--- config.mk ---
export PLATFORM = asap7
export DESIGN_NAME = stall_recovery_ctrl
export DESIGN_NICKNAME = d
export VERILOG_FILES = /design/src/rtl/stall_rcv_pkg.sv /design/src/rtl/stall_recovery_ctrl.sv
export SDC_FILE = /design/constraint.sdc
export NUM_CORES = 1
export LEC_CHECK = 0
export BUFFER_PORTS_ARGS = -buffer_cell BUFx2_ASAP7_75t_R
export CAP_MARGIN = 20
export CELL_PAD_IN_SITES_DETAIL_PLACEMENT = 0
export CELL_PAD_IN_SITES_GLOBAL_PLACEMENT = 1
export CORE_UTILIZATION = 43
export CORNER = TC
export DETAILED_ROUTE_END_ITERATION = 7
export PLACE_DENSITY_LB_ADDON = 0.1
export SYNTH_ARGS = -nofsm -noshare
export SYNTH_HDL_FRONTEND = slang
export SYNTH_SLANG_ARGS = --single-unit
export TNS_END_PERCENT = 50
--- constraint.sdc ---
# times in ps, capacitances in fF
create_clock -name i_clk -period 300 [get_ports i_clk]
set_input_delay 30 -clock i_clk [delete_from_list [all_inputs] [get_ports i_clk]]
set_output_delay 30 -clock i_clk [all_outputs]
set_load 0.5 [all_outputs]
--- src/rtl/stall_rcv_pkg.sv ---
`default_nettype none
// ============================================================================
// Module      : stall_rcv_pkg
// Description : Shared state encodings and counter-width helper for the
//               stall recovery controller.
// Revision    : 1.0 - initial release
// ============================================================================
package stall_rcv_pkg;

    // FSM state encodings (3 bits)
    localparam logic [2:0] c_st_idle    = 3'd0;
    localparam logic [2:0] c_st_drain   = 3'd1;
    localparam logic [2:0] c_st_flush   = 3'd2;
    localparam logic [2:0] c_st_clear   = 3'd3;
    localparam logic [2:0] c_st_holdoff = 3'd4;

    // Bits needed to hold values 0..max_val, never less than one bit
    function automatic int cnt_w(input int max_val);
        if (max_val < 1) begin
            return 1;
        end
        return $clog2(max_val + 1);
    endfunction

endpackage
`default_nettype wire

--- src/rtl/stall_recovery_ctrl.sv ---
`default_nettype none
// ============================================================================
// Module      : stall_recovery_ctrl
// Description : Recovers from a sticky stall flag: waits for the datapath to
//               drain, flushes the FIFOs, clears the flag, then holds off
//               re-arming for a guard interval. Counts completed recoveries.
//               Optional drain timeout enabled by macro STALL_RCV_TIMEOUT_EN.
// Revision    : 1.0 - initial release
// ============================================================================
module stall_recovery_ctrl
    import stall_rcv_pkg::*;
#(
    parameter int DRAIN_CYC   = 16,
    parameter int FLUSH_CYC   = 4,
    parameter int HOLDOFF_CYC = 8,
    parameter int TO_CYC      = 1024,
    parameter int CNT_W       = 8
) (
    input  logic             i_clk,
    input  logic             i_rst_n,
    input  logic             i_stall,
    input  logic             i_busy,
    output logic             o_flush,
    output logic             o_clr,
    output logic             o_recovering,
    output logic [2:0]       o_state,
    output logic [CNT_W-1:0] o_rcv_cnt,
    output logic             o_timeout
);

    // One phase counter is shared by DRAIN, FLUSH and HOLDOFF, so it is sized
    // for the longest of the three.
    localparam int c_ph_max_a = (DRAIN_CYC > FLUSH_CYC) ? DRAIN_CYC : FLUSH_CYC;
    localparam int c_ph_max   = (c_ph_max_a > HOLDOFF_CYC) ? c_ph_max_a : HOLDOFF_CYC;
    localparam int c_ph_w     = cnt_w(c_ph_max - 1);

    localparam logic [c_ph_w-1:0] c_drain_last = c_ph_w'(DRAIN_CYC - 1);
    localparam logic [c_ph_w-1:0] c_flush_last = c_ph_w'(FLUSH_CYC - 1);
    localparam logic [c_ph_w-1:0] c_hold_last  = c_ph_w'(HOLDOFF_CYC - 1);

    // Elaboration-time parameter sanity
    if (DRAIN_CYC < 1 || FLUSH_CYC < 1 || HOLDOFF_CYC < 1 || TO_CYC <= DRAIN_CYC
        || CNT_W < 1) begin : g_param_check
        $error("stall_recovery_ctrl: illegal parameter combination");
    end

    logic [2:0]        r_state;
    logic [c_ph_w-1:0] r_phase;
    logic [CNT_W-1:0]  r_rcv_cnt;
    logic              w_to_hit;

`ifdef STALL_RCV_TIMEOUT_EN
    localparam int                c_to_w    = cnt_w(TO_CYC - 1);
    localparam logic [c_to_w-1:0] c_to_last = c_to_w'(TO_CYC - 1);

    logic [c_to_w-1:0] r_to_cnt;
    logic              r_timeout;

    assign w_to_hit = (r_to_cnt == c_to_last);

    // Total time spent in DRAIN; held at zero elsewhere so every entry starts fresh
    always_ff @(posedge i_clk or negedge i_rst_n) begin
        if (!i_rst_n) begin
            r_to_cnt <= '0;
        end else if (r_state == c_st_drain) begin
            r_to_cnt <= r_to_cnt + c_to_w'(1);
        end else begin
            r_to_cnt <= '0;
        end
    end

    // Sticky timeout flag, set when a drain is abandoned for taking too long
    always_ff @(posedge i_clk or negedge i_rst_n) begin
        if (!i_rst_n) begin
            r_timeout <= 1'b0;
        end else if (r_state == c_st_drain && i_stall && w_to_hit) begin
            r_timeout <= 1'b1;
        end
    end

    assign o_timeout = r_timeout;
`else
    assign w_to_hit  = 1'b0;
    assign o_timeout = 1'b0;
`endif

    // Recovery FSM and shared phase counter
    always_ff @(posedge i_clk or negedge i_rst_n) begin
        if (!i_rst_n) begin
            r_state <= c_st_idle;
            r_phase <= '0;
        end else begin
            case (r_state)
                c_st_idle: begin
                    r_phase <= '0;
                    if (i_stall) begin
                        r_state <= c_st_drain;
                    end
                end
                c_st_drain: begin
                    // External clear of the flag wins over everything else
                    if (!i_stall) begin
                        r_state <= c_st_idle;
                        r_phase <= '0;
                    end else if (w_to_hit) begin
                        r_state <= c_st_flush;
                        r_phase <= '0;
                    end else if (i_busy) begin
                        r_phase <= '0;
                    end else if (r_phase == c_drain_last) begin
                        r_state <= c_st_flush;
                        r_phase <= '0;
                    end else begin
                        r_phase <= r_phase + c_ph_w'(1);
                    end
                end
                c_st_flush: begin
                    if (r_phase == c_flush_last) begin
                        r_state <= c_st_clear;
                        r_phase <= '0;
                    end else begin
                        r_phase <= r_phase + c_ph_w'(1);
                    end
                end
                c_st_clear: begin
                    r_state <= c_st_holdoff;
                    r_phase <= '0;
                end
                c_st_holdoff: begin
                    if (r_phase == c_hold_last) begin
                        r_state <= i_stall ? c_st_drain : c_st_idle;
                        r_phase <= '0;
                    end else begin
                        r_phase <= r_phase + c_ph_w'(1);
                    end
                end
                default: begin
                    r_state <= c_st_idle;
                    r_phase <= '0;
                end
            endcase
        end
    end

    // Saturating count of completed recoveries, bumped on the CLEAR cycle
    always_ff @(posedge i_clk or negedge i_rst_n) begin
        if (!i_rst_n) begin
            r_rcv_cnt <= '0;
        end else if (r_state == c_st_clear && r_rcv_cnt != {CNT_W{1'b1}}) begin
            r_rcv_cnt <= r_rcv_cnt + CNT_W'(1);
        end
    end

    assign o_flush      = (r_state == c_st_flush);
    assign o_clr        = (r_state == c_st_clear);
    assign o_recovering = (r_state != c_st_idle);
    assign o_state      = r_state;
    assign o_rcv_cnt    = r_rcv_cnt;

endmodule
`default_nettype wire

==> results.txt, run 1 <==
Initial Util -> 0.461
Data arrival, critical path -> 243 ps
number of hold-slack violations in the final timing report -> 0
run status -> finished, final reports clean
via count of the first global-routing pass -> 873
clock-pin slew on the worst setup and hold paths -> 28 ps
All-Layer GR Usage -> 0.0527
worst skew pair latency -> 42 ps
core area -> 27.4 sq um
Clock Sink Count -> 15
Unique masters post-synth -> 30
DP Wirelength -> 179 microns
worst max-slew margin expressed relative to the limit -> 0.781
kind of start point of the critical path -> flip-flop
routability-driven placement congestion ratio -> 0.492
number of synthesized register bits -> 15
master of the slowest instance on the critical path -> DFFASRHQNx1_ASAP7_75t_R
largest fanout on the critical path -> 7
cell taking the most area after synthesis -> DFFASRHQNx1_ASAP7_75t_R
Max stage delay on crit path -> 88 ps
cell family contributing the most delay on the critical path -> flip-flops
final-report setup violation count -> 0
CTS tree -> built
First DRT Iteration DRCs -> 32
Worst IR Drop VDD -> 3.65 mV
setup tns final -> 0 ps
CTS Buf Count -> 3
fraction of final layout cells sized beyond drive strength 1 -> 0.347
area of the mapped netlist -> 12.6 sq um
finished layout cell area -> 15.7 sq um
most area-consuming cells after synthesis -> DFFASRHQNx1_ASAP7_75t_R (45%), XNOR2x1_ASAP7_75t_R (5.5%), INVx1_ASAP7_75t_R (4.2%)
worst slack, placed -> 57.9 ps
total global routing overflow -> 0
number of nets in the final layout -> 126
buffers plus inverters on the worst setup path -> 3
Vert. Die Dim -> 7.42 microns
internal reg-to-reg setup slack -> 62 ps
Leakage Power -> 11.6 nW
Worst Clk Skew -> 2.29 ps
placement-stage cell area -> 15.4 sq um
maximum number of buffers from clock root to sink -> 2
area fraction of the dominant cell type after synthesis -> 0.450
cell breakdown of the critical path -> INVx2, OR3x1, INVx1, BUFx2
Total Wirelength -> 227 microns
pin count of the biggest net entering global routing -> 16
number of vias after detailed routing -> 853
CTS H-tree lvls -> 1
beginning of the critical path -> o_state[2]
mean area per synthesized cell -> 0.145 sq um
Worst Setup End Kind -> primary output
data required time at the worst endpoint -> 270 ps
share of flip-flops with an asynchronous set or reset after synthesis -> 1.00
Boundary Pins -> 19
dominant synthesized flop cell -> DFFASRHQNx1_ASAP7_75t_R
max-cap violation count -> 0
fin worst setup slack -> 27.4 ps
cell at the root of the clock tree -> BUFx2_ASAP7_75t_R
pin slew with the least headroom to its limit -> 70.0 ps
cell with the most instances after synthesis -> DFFASRHQNx1_ASAP7_75t_R
number of rows created at floorplan -> 19
power consumption -> 0.000107 W
Final Max Slew Viols -> 0
setup repair after global routing missed its margin -> false
post-route clock period utilization -> 0.909
FF-to-FF End -> o_rcv_cnt[5]
synthesis-to-layout area growth -> 24.6%
Buffers on Ports -> 17
Die ar. -> 55.1 sq um
post-route DRC violation count -> 0
final worst path period need -> 273 ps
sequential-to-total area share from yosys stat -> 0.450
wire length per cell -> 1.43 microns
floorplan die width -> 7.42 microns
count of fill cells added during filler insertion -> 173
post-detailed-route via-to-cell ratio -> 5.36
pwr dens -> 6810 mW/mm^2
ANT cells -> 0
Commonest cells post-synth -> DFFASRHQNx1_ASAP7_75t_R (15), INVx1_ASAP7_75t_R (12), NOR2x1_ASAP7_75t_R (6)
Fmax achieved -> 3.67 GHz
path depth of the worst reg2reg path -> 4
residual antenna-violating net count after detailed routing -> 0
Worst Setup Path Type -> flip-flop to primary output
first-pass GRT wire length -> 387 microns
Layout Utilization -> 0.574
first drt pass iteration count -> 3
path class of the lowest-slack min-delay path -> input pin to asynchronous set/reset pin
count of yosys warnings during synthesis -> 1
reg-to-reg startpoint -> o_rcv_cnt[3]
cell count after synthesis -> 87
layout by cell type (no fill, tap or decap), types with 4 or more instances in the layout:
cell                     instances
AO21x1_ASAP7_75t_R               4
BUFx2_ASAP7_75t_R               22
DFFASRHQNx1_ASAP7_75t_R         15
INVx1_ASAP7_75t_R               12
NOR2x1_ASAP7_75t_R               6
OA21x2_ASAP7_75t_R               4
OR3x1_ASAP7_75t_R                4
TIEHIx1_ASAP7_75t_R             15
XNOR2x1_ASAP7_75t_R              4
logic make-up after synthesis:
logic type / share of synthesized area
simple gates: 0.271
buf+inv: 0.0784
flops: 0.450
compound gates: 0.113
xor+xnor: 0.0807
other cells: 0.00692
report_power, final:
| group | total [W] | switching, W | internal, W |
|---|---|---|---|
| Sequential | 0.0000450 | 0.00000545 | 0.0000396 |
| Combinational | 0.0000298 | 0.0000150 | 0.0000148 |
| Clock | 0.0000324 | 0.0000188 | 0.0000136 |
routing by layer:
metal	vias up	global-route usage	wire length (microns)
M7	-	0	0
M6	0	0	0
M5	0	0.0170	8
M4	10	0.0203	16
M3	34	0.0956	103
M2	471	0.127	98
M1	338	-	-
layout make-up:
cell class	count	area, sq um	area share
repair buffers	18	1.31	0.0833
tie cells	16	0.700	0.0444
flip-flops and latches	15	5.69	0.361
multi-input cells	52	5.88	0.373
clock buffers	4	0.292	0.0185
inverters	16	0.773	0.0491
well taps	38	1.11	0.0704
flip-flops by register name, indices dropped and copies added, names as in the netlist:
name       flops
o_rcv_cnt      8
r_phase        4
o_state        3
worst register-to-register path, stage by stage (launching register included):
cell                     delay [ps]
DFFASRHQNx1_ASAP7_75t_R          81
OR3x1_ASAP7_75t_R                40
OR4x1_ASAP7_75t_R                53
AND5x1_ASAP7_75t_R               36
XNOR2x1_ASAP7_75t_R              12
per-stage QoR:
step	hold WS [ps]	cells
2_1_floorplan	8.84	101
3_3_place_gp	39.3	154
3_5_place_dp	39.8	154
4_1_cts	3.25	159
5_1_grt	2.02	159
6_report	2.85	159
worst max path at each step:
stage	cells past startpoint	slack (ps)	to
CTS	4	25	o_clr
finish	4	27	o_clr
global route	4	18	o_clr
floorplan	4	70	o_rcv_cnt[5]
global placement	4	59	o_rcv_cnt[5]
detailed placement	4	58	o_rcv_cnt[5]
repair_timing:
action | in CTS | in global routing
setup buffers | 0 | 0
hold buffers | 1 | 0
endpoints found under the hold margin | 15 | 0
resized for setup | 0 | 0
Note: power is estimated with default switching activity, not from simulation.
==> run 2: changes to the inputs <==
--- a/config.mk
+++ b/config.mk
@@ -9,10 +9,10 @@
 export CAP_MARGIN = 20
 export CELL_PAD_IN_SITES_DETAIL_PLACEMENT = 0
 export CELL_PAD_IN_SITES_GLOBAL_PLACEMENT = 1
-export CORE_UTILIZATION = 43
+export CORE_UTILIZATION = 39
 export CORNER = TC
 export DETAILED_ROUTE_END_ITERATION = 7
-export PLACE_DENSITY_LB_ADDON = 0.1
+export PLACE_DENSITY_LB_ADDON = 0.08
 export SYNTH_ARGS = -nofsm -noshare
 export SYNTH_HDL_FRONTEND = slang
 export SYNTH_SLANG_ARGS = --single-unit
==> constraint.sdc (replaced) <==
# times in ps, capacitances in fF
create_clock -name i_clk -period 225 [get_ports i_clk]
set_input_delay 22.5 -clock i_clk [delete_from_list [all_inputs] [get_ports i_clk]]
set_output_delay 22.5 -clock i_clk [all_outputs]
set_load 0.5 [all_outputs]
==> results.txt, run 2 (same netlist as run 1, synthesis figures left out) <==
final-report setup violation count -> 3
worst slack, placed -> 1.93 ps
Leakage Power -> 15.7 nW
Data arrival, critical path -> 213 ps
most frequent cell on the critical path -> BUFx3_ASAP7_75t_R
core area -> 30.3 sq um
net switching share of the total power -> 0.355
FF-to-FF End -> o_rcv_cnt[5]
All-Layer GR Usage -> 0.0540
residual antenna-violating net count after detailed routing -> 0
Clock Sink Count -> 15
floorplan die width -> 7.69 microns
Die ar. -> 59.2 sq um
CTS tree -> built
run status -> complete, but fails checks
cell at the root of the clock tree -> BUFx2_ASAP7_75t_R
reg-to-reg startpoint -> o_rcv_cnt[0]
setup repair after global routing missed its margin -> true
routability-driven placement congestion ratio -> 0.475
data required time at the worst endpoint -> 203 ps
first drt pass iteration count -> 2
synthesis-to-layout area growth -> 39.4%
Layout Utilization -> 0.581
pwr dens -> 8590 mW/mm^2
Boundary Pins -> 19
post-route DRC violation count -> 0
master of the slowest instance on the critical path -> DFFASRHQNx1_ASAP7_75t_R
ANT cells -> 0
Buffers on Ports -> 17
routed length on M4 -> 21 microns
fin worst setup slack -> -10.4 ps
portion of total power attributed to combinational logic -> 0.352
Worst IR Drop VDD -> 5.12 mV
kind of start point of the critical path -> flip-flop
DP Wirelength -> 185 microns
switching power -> 0.0000538 W
part of the power in registers -> 0.367
max-cap violation count -> 0
Clk pwr share -> 0.281
power consumption -> 0.000151 W
Worst Setup End Kind -> primary output
P_int -> 0.0000976 W
worst max-slew margin expressed relative to the limit -> 0.791
flip-flop count of the largest register, all copies and words added -> 8
post-route clock period utilization -> 1.05
Final Max Slew Viols -> 0
non-filler instance count after layout -> 180
number of nets in the final layout -> 145
maximum number of buffers from clock root to sink -> 2
Vert. Die Dim -> 7.69 microns
CTS H-tree lvls -> 1
total routed wire length on the M2 layer -> 93 microns
Worst Clk Skew -> 3.09 ps
Max stage delay on crit path -> 72 ps
Initial Util -> 0.417
Total Wirelength -> 238 microns
path class of the lowest-slack min-delay path -> input pin to asynchronous set/reset pin
path depth of the worst reg2reg path -> 4
final worst path period need -> 235 ps
Top Layer Used -> M5
number of vias after detailed routing -> 960
number of hold-slack violations in the final timing report -> 0
length of routed M3 wiring -> 111 microns
pin count of the biggest net entering global routing -> 16
pin slew with the least headroom to its limit -> 66.8 ps
internal reg-to-reg setup slack -> 4 ps
Worst Setup Path Type -> flip-flop to primary output
wire length per cell -> 1.32 microns
post-detailed-route via-to-cell ratio -> 5.33
First DRT Iteration DRCs -> 18
clock-pin slew on the worst setup and hold paths -> 27 ps
total global routing overflow -> 0
cell breakdown of the critical path -> BUFx3, BUFx6f, NAND2x2, OR2x2, BUFx3
failing checks -> negative setup slack
worst skew pair latency -> 43 ps
number of rows created at floorplan -> 20
first-pass GRT wire length -> 402 microns
via count of the first global-routing pass -> 939
fraction of final layout cells sized beyond drive strength 1 -> 0.450
largest fanout on the critical path -> 4
CTS Buf Count -> 3
most frequent cells in the layout -> BUFx2_ASAP7_75t_R (20), BUFx3_ASAP7_75t_R (20), DFFASRHQNx1_ASAP7_75t_R (15), TIEHIx1_ASAP7_75t_R (15), INVx1_ASAP7_75t_R (12)
placed cell count -> 170
Fmax achieved -> 4.25 GHz
run 2: area by class of cell:
cell class,instances,area [sq um]
clock buffers,4,0.292
fillers,180,12.7
inverters,16,0.773
multi-input cells,52,5.95
flip-flops and latches,15,5.69
well taps,40,1.17
tie cells,16,0.700
repair buffers,37,3.06
run 2: worst max-delay path by stage:
stage | cells past startpoint | end | slack (ps) | startpoint
3_3_place_gp | 4 | o_rcv_cnt[0] | 6 | o_rcv_cnt[2]
5_1_grt | 5 | o_recovering | -18 | o_state[1]
3_5_place_dp | 4 | o_rcv_cnt[0] | 2 | o_rcv_cnt[0]
6_report | 5 | o_recovering | -10 | o_state[1]
2_1_floorplan | 4 | o_rcv_cnt[1] | -4 | o_rcv_cnt[3]
4_1_cts | 5 | o_recovering | -10 | o_state[1]
run 2: per-stage QoR:
step	hold WS, ps	TNS, ps	instance area, sq um
after floorplan	1.34	-8.04	13.3
final	10.9	-24.4	17.6
after global routing	10.4	-51.2	17.6
after CTS	10.9	-27.1	17.5
after detailed placement	32.8	0	16.7
after global placement	32.7	0	16.7
run 2: worst max-delay path, delay by kind of cell, from the launching register on:
kind                   cells  cell delay [ps]
flip-flops                 1               72
buffers and inverters      3               65
AND/OR/NAND/NOR            2               32
run 2: power by group through the flow:
stage,logic (W),clock network (W),registers [W]
CTS,0.0000535,0.0000441,0.0000556
detailed placement,0.0000494,0,0.0000573
finish,0.0000533,0.0000425,0.0000556
floorplan,0.0000287,0,0.0000608
global placement,0.0000493,0,0.0000573
global route,0.0000562,0.0000466,0.0000557
run 2: per-layer routing:
metal	vias to the layer above	global-route usage
M6	0	0
M7	-	0
M1	375	-
M4	18	0.0184
M5	0	0.0238
M2	512	0.122
M3	55	0.101
run 2: timing repair:
item,4_1_cts,5_1_grt
pin swaps,2,2
setup buffers,3,1
gates resized for setup,5,0
endpoints found under the setup margin,3,6
hold endpoints to repair,15,0
hold buffers,2,0
==> run 3: changes to the inputs <==
--- a/config.mk
+++ b/config.mk
@@ -12,7 +12,7 @@
 export CORE_UTILIZATION = 39
 export CORNER = TC
 export DETAILED_ROUTE_END_ITERATION = 7
-export PLACE_DENSITY_LB_ADDON = 0.08
+export PLACE_DENSITY_LB_ADDON = 0.1
 export SYNTH_ARGS = -nofsm -noshare
 export SYNTH_HDL_FRONTEND = slang
 export SYNTH_SLANG_ARGS = --single-unit
==> results.txt, run 3 (same netlist as run 1, synthesis figures left out) <==
CTS H-tree lvls -> 1
number of rows created at floorplan -> 20
Clock Sink Count -> 15
worst max-slew margin expressed relative to the limit -> 0.788
beginning of the critical path -> o_state[0]
CTS tree -> built
post-detailed-route via-to-cell ratio -> 5.19
Max stage delay on crit path -> 67 ps
residual antenna-violating net count after detailed routing -> 0
core area -> 30.3 sq um
tightest hold margin -> 10.2 ps
Leakage Power -> 16.2 nW
post-route DRC violation count -> 0
clock-pin slew on the worst setup and hold paths -> 27 ps
finished layout cell area -> 18.0 sq um
most frequent standard cell in the layout excluding fill and tap cells -> BUFx3_ASAP7_75t_R
number of vias after detailed routing -> 960
total global routing overflow -> 0
run status -> complete, but fails checks
floorplan die width -> 7.69 microns
pin slew with the least headroom to its limit -> 67.7 ps
first drt pass iteration count -> 2
worst skew pair latency -> 43 ps
pin count of the biggest net entering global routing -> 16
pwr dens -> 9140 mW/mm^2
reg-to-reg startpoint -> o_state[0]
maximum number of buffers from clock root to sink -> 2
internal reg-to-reg setup slack -> 3 ps
Final Max Slew Viols -> 0
cell breakdown of the critical path -> INVx2, BUFx6f, OR3x1, INVx1, BUFx3
DP Wirelength -> 190 microns
path class of the lowest-slack min-delay path -> input pin to asynchronous set/reset pin
Initial Util -> 0.417
via count of the first global-routing pass -> 971
Worst IR Drop VDD -> 4.98 mV
master of the slowest instance on the critical path -> DFFASRHQNx1_ASAP7_75t_R
failing checks -> negative setup slack
Fmax achieved -> 4.40 GHz
cell at the root of the clock tree -> BUFx2_ASAP7_75t_R
non-filler instance count after layout -> 185
Worst Clk Skew -> 3.19 ps
largest fanout on the critical path -> 3
buffers plus inverters on the worst setup path -> 4
fin worst setup slack -> -2.35 ps
setup repair after global routing missed its margin -> true
Buffers on Ports -> 17
placement-stage cell area -> 16.9 sq um
most frequent cells in the layout -> BUFx3_ASAP7_75t_R (24), BUFx2_ASAP7_75t_R (21), DFFASRHQNx1_ASAP7_75t_R (15), TIEHIx1_ASAP7_75t_R (15), INVx1_ASAP7_75t_R (12)
wire length per cell -> 1.31 microns
data required time at the worst endpoint -> 203 ps
Data arrival, critical path -> 205 ps
fraction of final layout cells sized beyond drive strength 1 -> 0.462
final worst path period need -> 227 ps
final-report setup violation count -> 2
flip-flop count of the largest register, all copies and words added -> 8
number of hold-slack violations in the final timing report -> 0
placed cell count -> 173
max-cap violation count -> 0
Worst Setup End Kind -> primary output
Vert. Die Dim -> 7.69 microns
Total Wirelength -> 243 microns
routability-driven placement congestion ratio -> 0.517
All-Layer GR Usage -> 0.0539
first-pass GRT wire length -> 406 microns
Layout Utilization -> 0.593
Die ar. -> 59.2 sq um
ANT cells -> 0
synthesis-to-layout area growth -> 42.3%
post-route clock period utilization -> 1.01
kind of start point of the critical path -> flip-flop
FF-to-FF End -> o_rcv_cnt[5]
cell family contributing the most delay on the critical path -> flip-flops
First DRT Iteration DRCs -> 11
CTS Buf Count -> 3
Boundary Pins -> 19
path depth of the worst reg2reg path -> 5
number of nets in the final layout -> 150
Worst Setup Path Type -> flip-flop to primary output
## run 3: area by class of cell
class | instances | area (sq um)
Inverter | 16 | 0.773
Timing Repair Buffer | 42 | 3.48
Tap cell | 40 | 1.17
Clock buffer | 4 | 0.292
Sequential cell | 15 | 5.69
Multi-Input combinational cell | 52 | 5.89
Fill cell | 188 | 12.3
Tie cell | 16 | 0.700
## run 3: worst max-delay path by stage
stage	to	cells after the start
global placement	o_rcv_cnt[0]	4
floorplan	o_rcv_cnt[1]	4
finish	o_flush	5
detailed placement	o_rcv_cnt[0]	4
CTS	o_flush	5
global route	o_flush	5
## run 3: per-stage QoR
| stage | setup slack, ps | total power (W) | setup TNS (ps) |
|---|---|---|---|
| after floorplan | -3.59 | 0.0000895 | -8.04 |
| after global placement | 6.11 | 0.000111 | 0 |
| after detailed placement | 2.92 | 0.000111 | 0 |
| after CTS | -6.19 | 0.000166 | -9.20 |
| after global routing | -10.9 | 0.000171 | -31.3 |
| final | -2.35 | 0.000165 | -4.55 |
## run 3: power by group
part | internal, W | total [W] | switching, W
clock | 0.0000181 | 0.0000435 | 0.0000254
combinational | 0.0000369 | 0.0000653 | 0.0000284
sequential | 0.0000528 | 0.0000557 | 0.00000295
## run 3: routing by layer
layer	global-route usage	wire, microns	up-vias
M7	0	0	-
M6	0	0	0
M5	0.0253	11	0
M4	0.0198	15	13
M3	0.104	115	35
M2	0.115	100	526
M1	-	-	386
## run 3: what timing repair did
item	CTS	global route
pin swaps	2	3
setup buffers	5	1
gates resized for setup	4	0
hold endpoints to repair	15	0
hold buffers	2	0
setup endpoints to repair	3	7
## run 3: worst reg2reg max path, stage by stage (launching register included)
cell and delay (ps):
DFFASRHQNx1_ASAP7_75t_R 69, INVx2_ASAP7_75t_R 16, BUFx3_ASAP7_75t_R 20, AND4x1_ASAP7_75t_R 33
AND5x1_ASAP7_75t_R 46, XNOR2x1_ASAP7_75t_R 24
